File: src/rtl/branch_cond_unit.sv
// Branch resolution unit: holds NZCV, resolves B/B.cond/CBZ/CBNZ over a valid/ready
// handshake, and stalls B.cond on in-flight flag writers with a bounded watchdog.
module branch_cond_unit #(
    parameter int unsigned WIDTH     = 32,
    parameter int unsigned STALL_MAX = 15
) (
    input  logic             clk,
    input  logic             reset,
    input  logic [WIDTH-1:0] alu_result,
    input  logic             alu_carry,
    input  logic             alu_ovf,
    input  logic             set_flags,
    input  logic             flag_pending,
    input  logic             br_valid,
    output logic             br_ready,
    input  logic [1:0]       br_type,
    input  logic [3:0]       br_cond,
    input  logic [WIDTH-1:0] br_operand,
    output logic             br_done,
    output logic             br_taken,
    output logic             br_err,
    output logic [3:0]       flags_q
);

    localparam int unsigned CW = $clog2(STALL_MAX + 1);

    typedef enum logic [1:0] {IDLE, WAIT, RESP} state_t;

    state_t          state, state_next;
    logic [CW-1:0]   cnt;
    logic [3:0]      cond_q;
    logic [1:0]      type_q;
    logic            op_zero_q;
    logic [3:0]      new_flags, eff_flags;
    logic            op_zero, cnt_last;
    logic            accept, stall, resolve, abort, resolve_taken;

    function automatic logic cond_met(input logic [3:0] cond, input logic [3:0] f);
        logic n, z, c, v;
        {n, z, c, v} = f;
        case (cond)
            4'h0:    cond_met = z;
            4'h1:    cond_met = !z;
            4'h2:    cond_met = c;
            4'h3:    cond_met = !c;
            4'h4:    cond_met = n;
            4'h5:    cond_met = !n;
            4'h6:    cond_met = v;
            4'h7:    cond_met = !v;
            4'h8:    cond_met = c & !z;
            4'h9:    cond_met = !c | z;
            4'hA:    cond_met = (n == v);
            4'hB:    cond_met = (n != v);
            4'hC:    cond_met = !z & (n == v);
            4'hD:    cond_met = z | (n != v);
            default: cond_met = 1'b1;
        endcase
    endfunction

    function automatic logic branch_taken(input logic [1:0] t, input logic [3:0] cond,
                                          input logic [3:0] f, input logic opz);
        case (t)
            2'b00:   branch_taken = 1'b1;
            2'b01:   branch_taken = cond_met(cond, f);
            2'b10:   branch_taken = opz;
            default: branch_taken = !opz;
        endcase
    endfunction

    // Forwarding: a flag write in this cycle is visible to the branch resolved in it.
    assign new_flags = {alu_result[WIDTH-1], ~|alu_result, alu_carry, alu_ovf};
    assign eff_flags = set_flags ? new_flags : flags_q;
    assign op_zero   = (br_operand == '0);
    assign cnt_last  = (cnt == CW'(STALL_MAX - 1));

    always_ff @(posedge clk) begin
        if (reset) state <= IDLE;
        else       state <= state_next;
    end

    always_comb begin
        state_next    = state;
        accept        = 1'b0;
        stall         = 1'b0;
        resolve       = 1'b0;
        abort         = 1'b0;
        resolve_taken = 1'b0;
        case (state)
            IDLE: begin
                resolve_taken = branch_taken(br_type, br_cond, eff_flags, op_zero);
                if (br_valid) begin
                    accept = 1'b1;
                    if (br_type == 2'b01 && flag_pending && !set_flags) begin
                        stall      = 1'b1;
                        state_next = WAIT;
                    end else begin
                        resolve    = 1'b1;
                        state_next = RESP;
                    end
                end
            end
            WAIT: begin
                resolve_taken = branch_taken(type_q, cond_q, eff_flags, op_zero_q);
                if (set_flags) begin
                    resolve    = 1'b1;
                    state_next = RESP;
                end else if (cnt_last) begin
                    abort      = 1'b1;
                    state_next = RESP;
                end
            end
            default: state_next = IDLE;
        endcase
    end

    always_comb begin
        br_ready = (state == IDLE);
        br_done  = (state == RESP);
    end

    always_ff @(posedge clk) begin
        if (reset) begin
            flags_q   <= '0;
            cnt       <= '0;
            cond_q    <= '0;
            type_q    <= '0;
            op_zero_q <= 1'b0;
            br_taken  <= 1'b0;
            br_err    <= 1'b0;
        end else begin
            if (set_flags) flags_q <= new_flags;
            if (accept) begin
                cond_q    <= br_cond;
                type_q    <= br_type;
                op_zero_q <= op_zero;
            end
            if (stall)              cnt <= '0;
            else if (state == WAIT) cnt <= cnt + CW'(1);
            if (resolve) begin
                br_taken <= resolve_taken;
                br_err   <= 1'b0;
            end else if (abort) begin
                br_taken <= 1'b0;
                br_err   <= 1'b1;
            end
        end
    end

endmodule

File: config.mk
export PLATFORM = ihp-sg13g2
export DESIGN_NAME = branch_cond_unit
export DESIGN_NICKNAME = d
export VERILOG_FILES = /design/src/rtl/branch_cond_unit.sv
export SDC_FILE = /design/constraint.sdc
export NUM_CORES = 1
export LEC_CHECK = 0
export BUFFER_PORTS_ARGS = -buffer_cell sg13g2_buf_2
export CORE_UTILIZATION = 44
export CTS_CLUSTER_DIAMETER = 200
export DETAILED_ROUTE_END_ITERATION = 10
export GPL_ROUTABILITY_DRIVEN = 0
export PLACE_DENSITY = 0.89
export SLEW_MARGIN = 20
export SYNTH_ARGS = -nofsm -noshare
export SYNTH_HDL_FRONTEND = slang
export SYNTH_SLANG_ARGS = --single-unit
File: constraint.sdc
create_clock -name clk -period 2.3 [get_ports clk]
set_clock_uncertainty 0.05 [all_clocks]
set_input_delay 0.345 -clock clk [delete_from_list [all_inputs] [get_ports clk]]
set_output_delay 0.345 -clock clk [all_outputs]
set_load 0.02 [all_outputs]
Word level (Yosys, flattened, before mapping). Cells that the tools add are included.

Word-level logic and storage cells: 96. Input bits: 77. Register bits after elaboration: 19.

Reduce and logical (&&, ||, !) cells: 21. Mux-type cells: 25. Bitwise gates (word level): 4. Eq/ne operators: 37. Add/sub/neg operators: 1.

Operators with widths (count): $eq 4x4->1 const B (13); $eq 4x3->1 const B (8); $logic_not 32->1 (1); $reduce_or 32->1 (1); $pmux 1 s14 (2); $eq 4x2->1 const B (4); $mux 1 (13); $eq 4x1->1 const B (2); $logic_not 1->1 (8); $logic_not 4->1 (2); $mux 2 (4); $eq 2x1->1 const B (3); $eq 2x2->1 const B (3); $logic_not 2->1 (3); $pmux 1 s3 (2); $add 4x1->4 const B (1); $mux 4 (1); $pmux 1 s2 (2); $pmux 2 s2 (1); $reduce_or 2->1 (2); $ne 3x3->1 const B (1); $and 1x1->1 (2); $logic_and 1x1->1 (2); $ne 2x2->1 const B (1); 5 further kinds (6).

Depth between registers and ports, before layout. Gate-level depths: netlist (run 1).

Depth after elaboration: 9. Depth in mapped cells: 9.

Worst setup path after synthesis (run 1). Ideal clock, no wire load.

Kind: input-to-reg. Start: input alu_result[10]. End: register br_taken. Data arrival time: 1.492 ns. Slack: 0.620 ns. Path buffers: 1. Stages on the path: 9. Required time: 2.112 ns. Cells stage by stage: nor4_2 -> nand4_1 -> or4_1 -> buf_4 -> a22oi_1 -> mux2_1 -> nor3_1 -> a21oi_1 -> a221oi_1.

Cells in the longest elaborated chain, start to end: 9. Elaborated cells between the ends (all ways): 14. Those cells by class: mux (7); bitwise (4); reduce/logical (3).

Ends and longest elaborated chain: start, declared (RTL line 9) `input logic [WIDTH-1:0] alu_result,`; $reduce_or 32->1 (*) (RTL line 71) `assign new_flags = {alu_result[WIDTH-1], ~|alu_result, alu_carry, alu_ovf};`; $logic_not 1->1 (*) (RTL line 71); $mux 4 (*); $logic_not 1->1 (RTL line 43, 50, 54); $and 1x1->1, on equally long branches (RTL line 54, 50); $pmux 1 s14 (RTL line 41) `case (cond)`; $pmux 1 s3 (RTL line 62) `case (t)`; $pmux 1 s2 (*) (RTL line 88) `case (state)`; $mux 1 (*) (RTL line 139) `if (resolve) begin`; end signal, assigned (RTL line 140) `br_taken <= resolve_taken;`; end, declared (RTL line 20) `output logic br_taken,`.

Mark *: on every way between the ends. The rest lies on a longest branch, timed or not. A chain may end at the register's enable or synchronous reset.

Final worst setup path (run 1). Same ends and word-level chain as after synthesis.

==> flow_summary_export.csv, run 1 <==
group,metric,value,unit
die,start_util,0.465,
die,row_count,19,
sta,worst_pin_slew,210,ps
critical_path,critPathArrivalTime,1700,ps
critical_path,crit_path_start_kind,"primary input",
synthesis,yosys_warnings,1,
global_routing,grt_remaining_overflow,0,
clock_network,clk_latency,180,ps
placed_design,dp_hpwl,5.71,mm
critical_path,critical_path_buf_inv_count,1,
final_layout,fillCellCount,307,
sta,finalSetupViolCount,0,
critical_path,cp_max_fo,6,
global_routing,grt.total_usage,0.0755,
route,first_pass_iters,4,
critical_path,critPathCaptureType,"flop",
sta,totalNegativeSetupSlack,0,ps
synthesis,yosysSeqAreaShare,0.375,
sta,min_period_over_period,0.743,
clock_network,cts.sinks,19,
die,die_x,110,um
clock_network,cts_hold_buf,0,
route,antenna_left,0,
global_routing,grt_pass1_wl,10.3,mm
critical_path,critPathMaxStageDelay,320,ps
route,drt_iter0_drc,125,
run,drv_cap,0,
die,core,0.00534,mm2
critical_path,critical_path_class,"primary input to flop",
route,wl_per_cell,22.5,um
sta,drv_fanout,0,
sta,hold_violations,0,
clock_network,cts_buffers,5,
final_layout,num_antenna_cells,0,
critical_path,critPathLaunch,"alu_result[10]",
sta,slew_violations,0,
sta,min_period,1710,ps
final_layout,final_common_cell,"buf_2",
sta,rsz0062_at_grt,"no",
sta,fmax,0.585,GHz
die,dieHeight,110,um
clock_network,h-tree-depth,2,
synthesis,syn_inst,180,
die,tap_cells,0,
critical_path,cpMaxStageDelayCell,"or4_1",
critical_path,cp.required,2300,ps
critical_path,path_cells,"buf_2, nor4_2, nand4_1, or4_1, a22oi_1, mux2_1, nor3_1, a21oi_1, a221oi_1",
clock_network,cts_tree,"done",
min_path,hold_start,"reset",
placed_design,numPlacedInstances,282,
synthesis,syn_area,0.00248,mm2
clock_network,clock_path_buffers,2,
route,drc_errors,0,
route,vias,1561,
final_layout,drive_gt1_frac,0.319,
global_routing,grt_max_degree,9,
status,status,"complete, no violations",
clock_network,clkTransAtPathRegs,40,ps
sta,max-slew-margin-rel,0.916,
clock_network,post-cts-setup-buffers,0,
synthesis,ys.flop_type,"dfrbpq_1",
critical_path,reg2reg_from,"flags_q[0]",
final_layout,nNetsFinal,366,
pwr,total_leakage_power,133,nW
critical_path,crit_family,"simple AND/OR/NAND/NOR gates",
die,pin_count,85,
global_routing,grt_pass1_vias,1603,
min_path,min_path_type,"primary input to flop",
die,die_area,0.0121,mm2
synthesis,syn_area_per_cell,13.8,um2
route,wirelength,6.49,mm
route,vias_per_cell,5.42,
final_layout,final_cell_mix,"buf_2 (84), nand2_1 (24), dfrbpq_1 (19), tiehi (19), a21oi_1 (18)",
synthesis,post_synth_num_cell_types,29,
clock_network,cts-root-buf,"buf_4",
pwr,vdd_drop_max,2590,uV
pwr,p_per_area,218,mW/mm2
placed_design,portBuffers,84,
final_layout,syn2layout_area_growth,38.8,%
final_layout,layout.cells.non_filler,288,
synthesis,ys_ff_latch,19,
clock_network,cts_resized,0,
critical_path,rrSetupSlack,840,ps
global_routing,antenna_found_initial,0,
-- routing by layer --
| metal | part of all wire | global-route usage | vias to the layer above | wire length (um) |
|---|---|---|---|---|
| Metal5 | 0 | 0 | - | 0 |
| Metal4 | 0.031 | 0.00159 | 0 | 200 |
| Metal3 | 0.47 | 0.117 | 40 | 3030 |
| Metal2 | 0.50 | 0.193 | 671 | 3250 |
| Metal1 | - | - | 850 | - |
-- cells by family (layout without fill, tap and decap cells) --
logic type | after synthesis | after routing | share of synthesized area
buffers and inverters | 17 | 107 | 0.0424
other | 1 | 19 | 0.00292
AOI/OAI and AO/OA | 33 | 33 | 0.137
xor gates and xnor gates | 8 | 8 | 0.0468
DFF | 19 | 19 | 0.375
and+or+nand+nor | 97 | 97 | 0.360
muxes | 5 | 5 | 0.0365
-- synth_stat cells (4+ instances only) --
| master | instances | area share |
|---|---|---|
| nand2_1 | 24 | 0.070 |
| nand4_1 | 5 | 0.022 |
| a21o_1 | 4 | 0.020 |
| nor3_1 | 8 | 0.029 |
| nand2b_1 | 4 | 0.015 |
| nor2b_1 | 7 | 0.026 |
| nor4_1 | 14 | 0.061 |
| nand3_1 | 4 | 0.015 |
| xnor2_1 | 5 | 0.029 |
| o21ai_1 | 5 | 0.018 |
| mux2_1 | 5 | 0.037 |
| dfrbpq_1 | 19 | 0.37 |
| nor2_1 | 17 | 0.050 |
| a21oi_1 | 18 | 0.066 |
| inv_1 | 14 | 0.031 |
-- sequential cells by signal, summed over array words and instances, names as in the netlist --
| register | flops |
|---|---|
| br_err | 1 |
| br_taken | 1 |
| cnt | 4 |
| cond_q | 4 |
| flags_q | 4 |
| op_zero_q | 1 |
| state | 2 |
| type_q | 2 |
-- stage by stage --
step | hold WS, ps | utilization | total power [mW] | setup slack, ps | instance area (um2)
floorplan | 226 | - | 0.534 | 620 | 2610
global placement | 238 | 0.631 | 0.596 | 460 | 3370
detailed placement | 243 | 0.631 | 0.600 | 422 | 3370
CTS | 239 | 0.645 | 0.752 | 606 | 3450
global route | 244 | 0.645 | 0.780 | 502 | 3450
finish | 243 | 0.645 | 0.750 | 591 | 3450
-- final timing paths --
check                                 end  cells past startpoint
worst max-delay path             br_taken                      9
worst min-delay path               br_err                      2
worst min register to register  op_zero_q                      2
worst max register to register   br_taken                      8
-- where the power goes --
| group | switching [mW] | internal [mW] | total, mW |
|---|---|---|---|
| Sequential | 0.00578 | 0.461 | 0.467 |
| Clock | 0.0732 | 0.0811 | 0.154 |
| Combinational | 0.0611 | 0.0682 | 0.129 |
| Total | 0.140 | 0.610 | 0.750 |
-- final cells by class --
cell class,count,area (um2),area share
multi-input cells,143,1440,0.418
flip-flops and latches,19,931,0.270
repair buffers,87,784,0.227
tie cells,19,138,0.0400
inverters,14,76.2,0.0221
clock buffers,5,72.6,0.0211
clock inverters,1,5.44,0.00158
No activity file was read; power rests on OpenSTA's default activity.
==> run 2, diff against run 1 <==
ABC_AREA = 1   (was not set)
PLACE_DENSITY = 0.9   (was 0.89)
clock period = 1.7 ns   (was 2.3 ns; I/O delays follow)
==> flow_summary_export.csv, run 2 <==
group,metric,value,unit
clock_network,cts_buffers,5,
route,wl_metal4,187,um
pwr,p_seq_frac,0.615,
final_layout,syn2layout_area_growth,39.9,%
synthesis,yosys_warnings,1,
critical_path,cp.required,1720,ps
pwr,total_leakage_power,131,nW
pwr,power.internal,826,uW
synthesis,ys.flop_type,"dfrbpq_1",
route,first_pass_iters,6,
placed_design,place_ws,134,ps
synthesis,synth.area.mux_share,0,
route,wl_per_cell,19.9,um
critical_path,critPathCaptureType,"flop",
min_path,min_path_type,"primary input to flop",
die,row_count,19,
final_layout,nNetsFinal,398,
final_layout,final_cell_mix,"buf_2 (84), nor2_1 (40), nand2_1 (37)",
route,vias,1622,
synthesis,syn_inst,210,
clock_network,cts_tree,"done",
synthesis,synthXorXnorAreaFrac,0.0118,
critical_path,cp_max_fo,6,
pwr,clock_power_share,0.206,
sta,finalSetupViolCount,0,
die,tap_cells,0,
critical_path,cpMaxStageDelayCell,"xnor2_1",
synthesis,syn_area_per_cell,11.8,um2
global_routing,grt.total_usage,0.0769,
global_routing,grt_util_metal2,0.189,
synthesis,synth_comb_area_leader,"simple AND/OR/NAND/NOR gates",
clock_network,clk_latency,190,ps
synthesis,yosys-top-cells-count,"nor2_1 (40), nand2_1 (37), inv_1 (26), dfrbpq_1 (19), nand3_1 (16)",
placed_design,portBuffers,84,
route,metal2_length,3.08,mm
synthesis,ys_ff_latch,19,
sta,worst_pin_slew,227,ps
sta,hold_violations,0,
synthesis,synth_compound_area_frac,0.110,
synthesis,yosysSeqAreaShare,0.377,
route,wl_metal3,3.11,mm
pwr,p_per_area,300,mW/mm2
sta,fmax,0.730,GHz
synthesis,synth-simple-area-share,0.428,
sta,max-slew-margin-rel,0.909,
synthesis,synth_top_area_frac,0.377,
clock_network,cts.sinks,19,
sta,slew_violations,0,
synthesis,synth.area.top_cells,"dfrbpq_1 (38%), nor2_1 (12%), nand2_1 (11%), nand3_1 (5.9%), inv_1 (5.7%)",
pwr,power.switching,210,uW
clock_network,cts_resized,0,
global_routing,metal3_usage,0.124,
sta,setup_slack,330,ps
critical_path,critical_path_class,"primary input to flop",
die,core,0.00534,mm2
clock_network,post-cts-setup-buffers,0,
synthesis,yosys.area.top_type,"dfrbpq_1",
run,drv_cap,0,
clock_network,clkTransAtPathRegs,40,ps
clock_network,cts-root-buf,"buf_4",
global_routing,grt_remaining_overflow,0,
final_layout,fillCellCount,322,
global_routing,grt_pass1_wl,10.2,mm
pwr,switching_share,0.202,
synthesis,syn_area,0.00247,mm2
final_layout,reg_top3,"cnt x4, cond_q x4, flags_q x4",
route,drt_iter0_drc,89,
status,status,"complete, no violations",
clock_network,h-tree-depth,2,
final_layout,final_common_cell,"buf_2",
sta,min_period_over_period,0.806,
route,vias_per_cell,5.07,
die,die_area,0.0121,mm2
final_layout,seqCellArea,931,um2
route,drc_errors,0,
global_routing,grt_pass1_vias,1630,
sta,totalNegativeSetupSlack,0,ps
sta,min_period,1370,ps
placed_design,dp_hpwl,5.64,mm
final_layout,final_util,0.647,
critical_path,cp_common_cell,"nand2_1",
final_layout,multi_input_area,0.00136,mm2
synthesis,post_synth_num_cell_types,19,
pwr,vdd_drop_max,3550,uV
critical_path,critPathArrivalTime,1390,ps
clock_network,clock_path_buffers,2,
route,wirelength,6.38,mm
clock_network,cts_hold_buf,0,
global_routing,grt_busiest_layer,"Metal2",
global_routing,antenna_found_initial,0,
synthesis,synth_most_common_cell,"nor2_1",
die,die_x,110,um
final_layout,drive_gt1_frac,0.288,
die,pin_count,85,
pwr,combPwrFrac,0.179,
global_routing,grt_max_degree,9,
sta,rsz0062_at_grt,"no",
critical_path,path_cells,"buf_2, inv_8, nor2_1, a21oi_1, xnor2_1, nor2_1, nand2_1, nand3_1, nand2b_1, nand3_1, nand2_1, nand2_1, nand2_1, a21oi_1",
global_routing,grtUsagemetal4,0.00280,
critical_path,critPathMaxStageDelay,240,ps
die,dieHeight,110,um
sta,drv_fanout,0,
final_layout,num_antenna_cells,0,
critical_path,crit_path_start_kind,"primary input",
route,antenna_left,0,
die,start_util,0.462,
sta,holdWs,192,ps
==> run 2: cell count changes in the layout (fill, tap and decap cells not counted), sizes merged, moves of 5 or more <==
cell | before | now
o21ai | 5 | 15
nor4 | 15 | 8
a21o | 5 | 0
inv | 15 | 29
nand3 | 4 | 16
nor2 | 17 | 40
mux2 | 5 | 0
nand2 | 25 | 38
==> run 2: kinds of logic after synthesis <==
family	count (synthesis)
AOI/OAI and AO/OA	30
xor gates and xnor gates	2
and+or+nand+nor	129
DFF	19
other	1
buffers and inverters	29
==> run 2: routing by layer <==
metal	vias up	part of all wire
Metal1	910	-
Metal2	677	0.48
Metal3	35	0.49
Metal4	0	0.029
Metal5	-	0
==> run 2: power groups by stage <==
stage / clock [mW] / sequential, mW / combinational [mW]
global placement: 0 / 0.643 / 0.178
global route: 0.243 / 0.638 / 0.208
detailed placement: 0 / 0.644 / 0.184
floorplan: 0 / 0.645 / 0.0890
CTS: 0.220 / 0.637 / 0.184
finish: 0.213 / 0.637 / 0.185
==> run 2: worst paths after layout <==
kind / to / from / cells after the start / slack [ps]
setup / recovery: br_taken / set_flags / 14 / 330
hold / removal: state[1] / reset / 2 / 190
setup reg to reg: br_taken / flags_q[3] / 12 / 340
hold reg to reg: cnt[1] / cnt[1] / 2 / 260
==> run 2: layout make-up <==
type,count,area share
Inverter,28,0.0483
Sequential cell,19,0.269
Clock buffer,5,0.0210
Clock inverter,1,0.00158
Multi-Input combinational cell,161,0.393
Tie cell,19,0.0399
Timing Repair Buffer,87,0.227
==> run 2: worst max-delay path, delay by kind of cell <==
family	cells	cell delay, ps
AOI/OAI and AO/OA	2	210
xor gates and xnor gates	1	240
buffers and inverters	2	120
and+or+nand+nor	9	560
==> run 2: per-stage QoR <==
step	cells	total power, mW	instance area [um2]
after CTS	320	1.04	3450
after global routing	320	1.09	3450
after global placement	314	0.821	3380
after detailed placement	314	0.828	3380
final	320	1.04	3450
after floorplan	228	0.734	2600
==> run 3, diff against run 2 <==
clock period = 1.4 ns   (was 1.7 ns; I/O delays follow)
==> flow_summary_export.csv, run 3 (synthesis results as in run 2) <==
group,metric,value,unit
die,row_count,19,
critical_path,crit_path_start_kind,"flop",
final_layout,fillCellCount,294,
global_routing,grt_pass1_vias,1643,
placed_design,portBuffers,84,
global_routing,grt_remaining_overflow,0,
final_layout,final_common_cell,"buf_2",
critical_path,reg2reg_from,"flags_q[0]",
clock_network,clk_latency,190,ps
clock_network,h-tree-depth,2,
clock_network,clock_path_buffers,2,
clock_network,cts_tree,"done",
sta,worst_pin_slew,259,ps
sta,setup_slack,47.8,ps
clock_network,cts.sinks,19,
pwr,switching_share,0.199,
die,dieHeight,110,um
route,drc_errors,0,
sta,min_period,1350,ps
placed_design,dp_hpwl,5.62,mm
critical_path,cp_common_cell,"a21oi_1",
pwr,total_leakage_power,131,nW
pwr,power.switching,250,uW
die,core,0.00534,mm2
pwr,vdd_drop_max,3470,uV
critical_path,critPathMaxStageDelay,260,ps
pwr,p_per_area,358,mW/mm2
clock_network,cts-root-buf,"buf_4",
final_layout,drive_gt1_frac,0.294,
final_layout,nNetsFinal,404,
sta,slew_violations,0,
critical_path,critPathCaptureType,"flop",
sta,totalNegativeSetupSlack,0,ps
sta,rsz0062_at_grt,"yes",
global_routing,grt_pass1_wl,10.4,mm
pwr,p_seq_frac,0.616,
critical_path,critPathLaunch,"flags_q[0]",
pwr,combPwrFrac,0.183,
placed_design,place_ws,-93.2,ps
die,start_util,0.462,
critical_path,path_cells,"nand2b_1, o21ai_1, xnor2_1, nor2_2, nand2_1, nand3_1, a21oi_1, nand3_1, a21oi_1, a21oi_1",
sta,fmax,0.740,GHz
critical_path,cp_max_fo,4,
route,first_pass_iters,4,
run,drv_cap,0,
final_layout,reg_top3,"cnt x4, cond_q x4, flags_q x4",
clock_network,clkTransAtPathRegs,40,ps
route,metal2_length,3.10,mm
clock_network,post-cts-setup-buffers,0,
route,antenna_left,0,
global_routing,grt.total_usage,0.0773,
global_routing,antenna_found_initial,0,
route,drt_iter0_drc,189,
min_path,min_path_type,"primary input to flop",
clock_network,cts_hold_buf,0,
sta,finalSetupViolCount,0,
sta,min_period_over_period,0.966,
route,vias,1672,
pwr,power.internal,1.01,mW
final_layout,syn2layout_area_growth,42.1,%
final_layout,num_antenna_cells,0,
route,wirelength,6.49,mm
route,wl_per_cell,19.9,um
route,wl_metal4,265,um
critical_path,cp.required,1420,ps
pwr,clock_power_share,0.201,
sta,hold_violations,0,
final_layout,final_cell_mix,"buf_2 (85), nor2_1 (39), nand2_1 (36)",
route,top_layer,"Metal4",
die,pin_count,85,
die,die_x,110,um
critical_path,critPathArrivalTime,1380,ps
min_path,hold_start,"reset",
route,wl_metal3,3.12,mm
critical_path,critical_path_class,"flop to flop",
die,tap_cells,0,
global_routing,grt_max_degree,9,
route,vias_per_cell,5.13,
sta,max-slew-margin-rel,0.897,
clock_network,cts_buffers,5,
status,status,"complete, no violations",
sta,drv_fanout,0,
critical_path,cpMaxStageDelayCell,"xnor2_1",
die,die_area,0.0121,mm2
[run 3: repair_timing]
| item | in CTS | in global routing |
|---|---|---|
| gates resized for setup | 0 | 4 |
| setup endpoints to repair | 0 | 1 |
| hold endpoints to repair | 0 | 0 |
[run 3: final cells by class]
class                           count  area [um2]  share of cell area
Clock buffer                        5        72.6              0.0207
Clock inverter                      1        5.44             0.00155
Inverter                           28         167              0.0476
Multi-Input combinational cell    161        1360               0.389
Sequential cell                    19         933               0.266
Tie cell                           19         138              0.0393
Timing Repair Buffer               93         829               0.236
[run 3: worst max-delay path: cells and delay by family (launching register included)]
kind,cells,cell delay (ps)
flops,1,190
simple gates,5,430
xor+xnor,1,260
compound gates,4,320
[run 3: power by group through the flow]
stage                     Clock [mW]  Combinational (mW)  Sequential (mW)
final                          0.253               0.230            0.774
after floorplan                    0               0.108            0.783
after detailed placement           0               0.225            0.782
after global routing           0.287               0.259            0.776
after CTS                      0.263               0.226            0.773
after global placement             0               0.220            0.781
[run 3: final timing paths]
path,slack [ps],end,cells after the start
max reg2reg,50,br_taken,10
max,50,br_taken,10
min,150,state[1],2
min reg2reg,260,type_q[0],2
[run 3: per-layer routing]
layer,track usage,vias up
Metal1,-,919
Metal5,0,-
Metal4,0.00200,0
Metal3,0.124,49
Metal2,0.192,704
[run 3: stage by stage]
| step | hold WS, ps | std cells | area (um2) | total power, mW | util |
|---|---|---|---|---|---|
| 6_report | 153 | 326 | 3510 | 1.26 | 0.657 |
| 5_1_grt | 153 | 326 | 3510 | 1.32 | 0.657 |
| 4_1_cts | 145 | 326 | 3500 | 1.26 | 0.655 |
| 3_5_place_dp | 249 | 320 | 3420 | 1.01 | 0.640 |
| 3_3_place_gp | 246 | 320 | 3420 | 1.00 | 0.640 |
| 2_1_floorplan | 213 | 228 | 2600 | 0.891 | - |
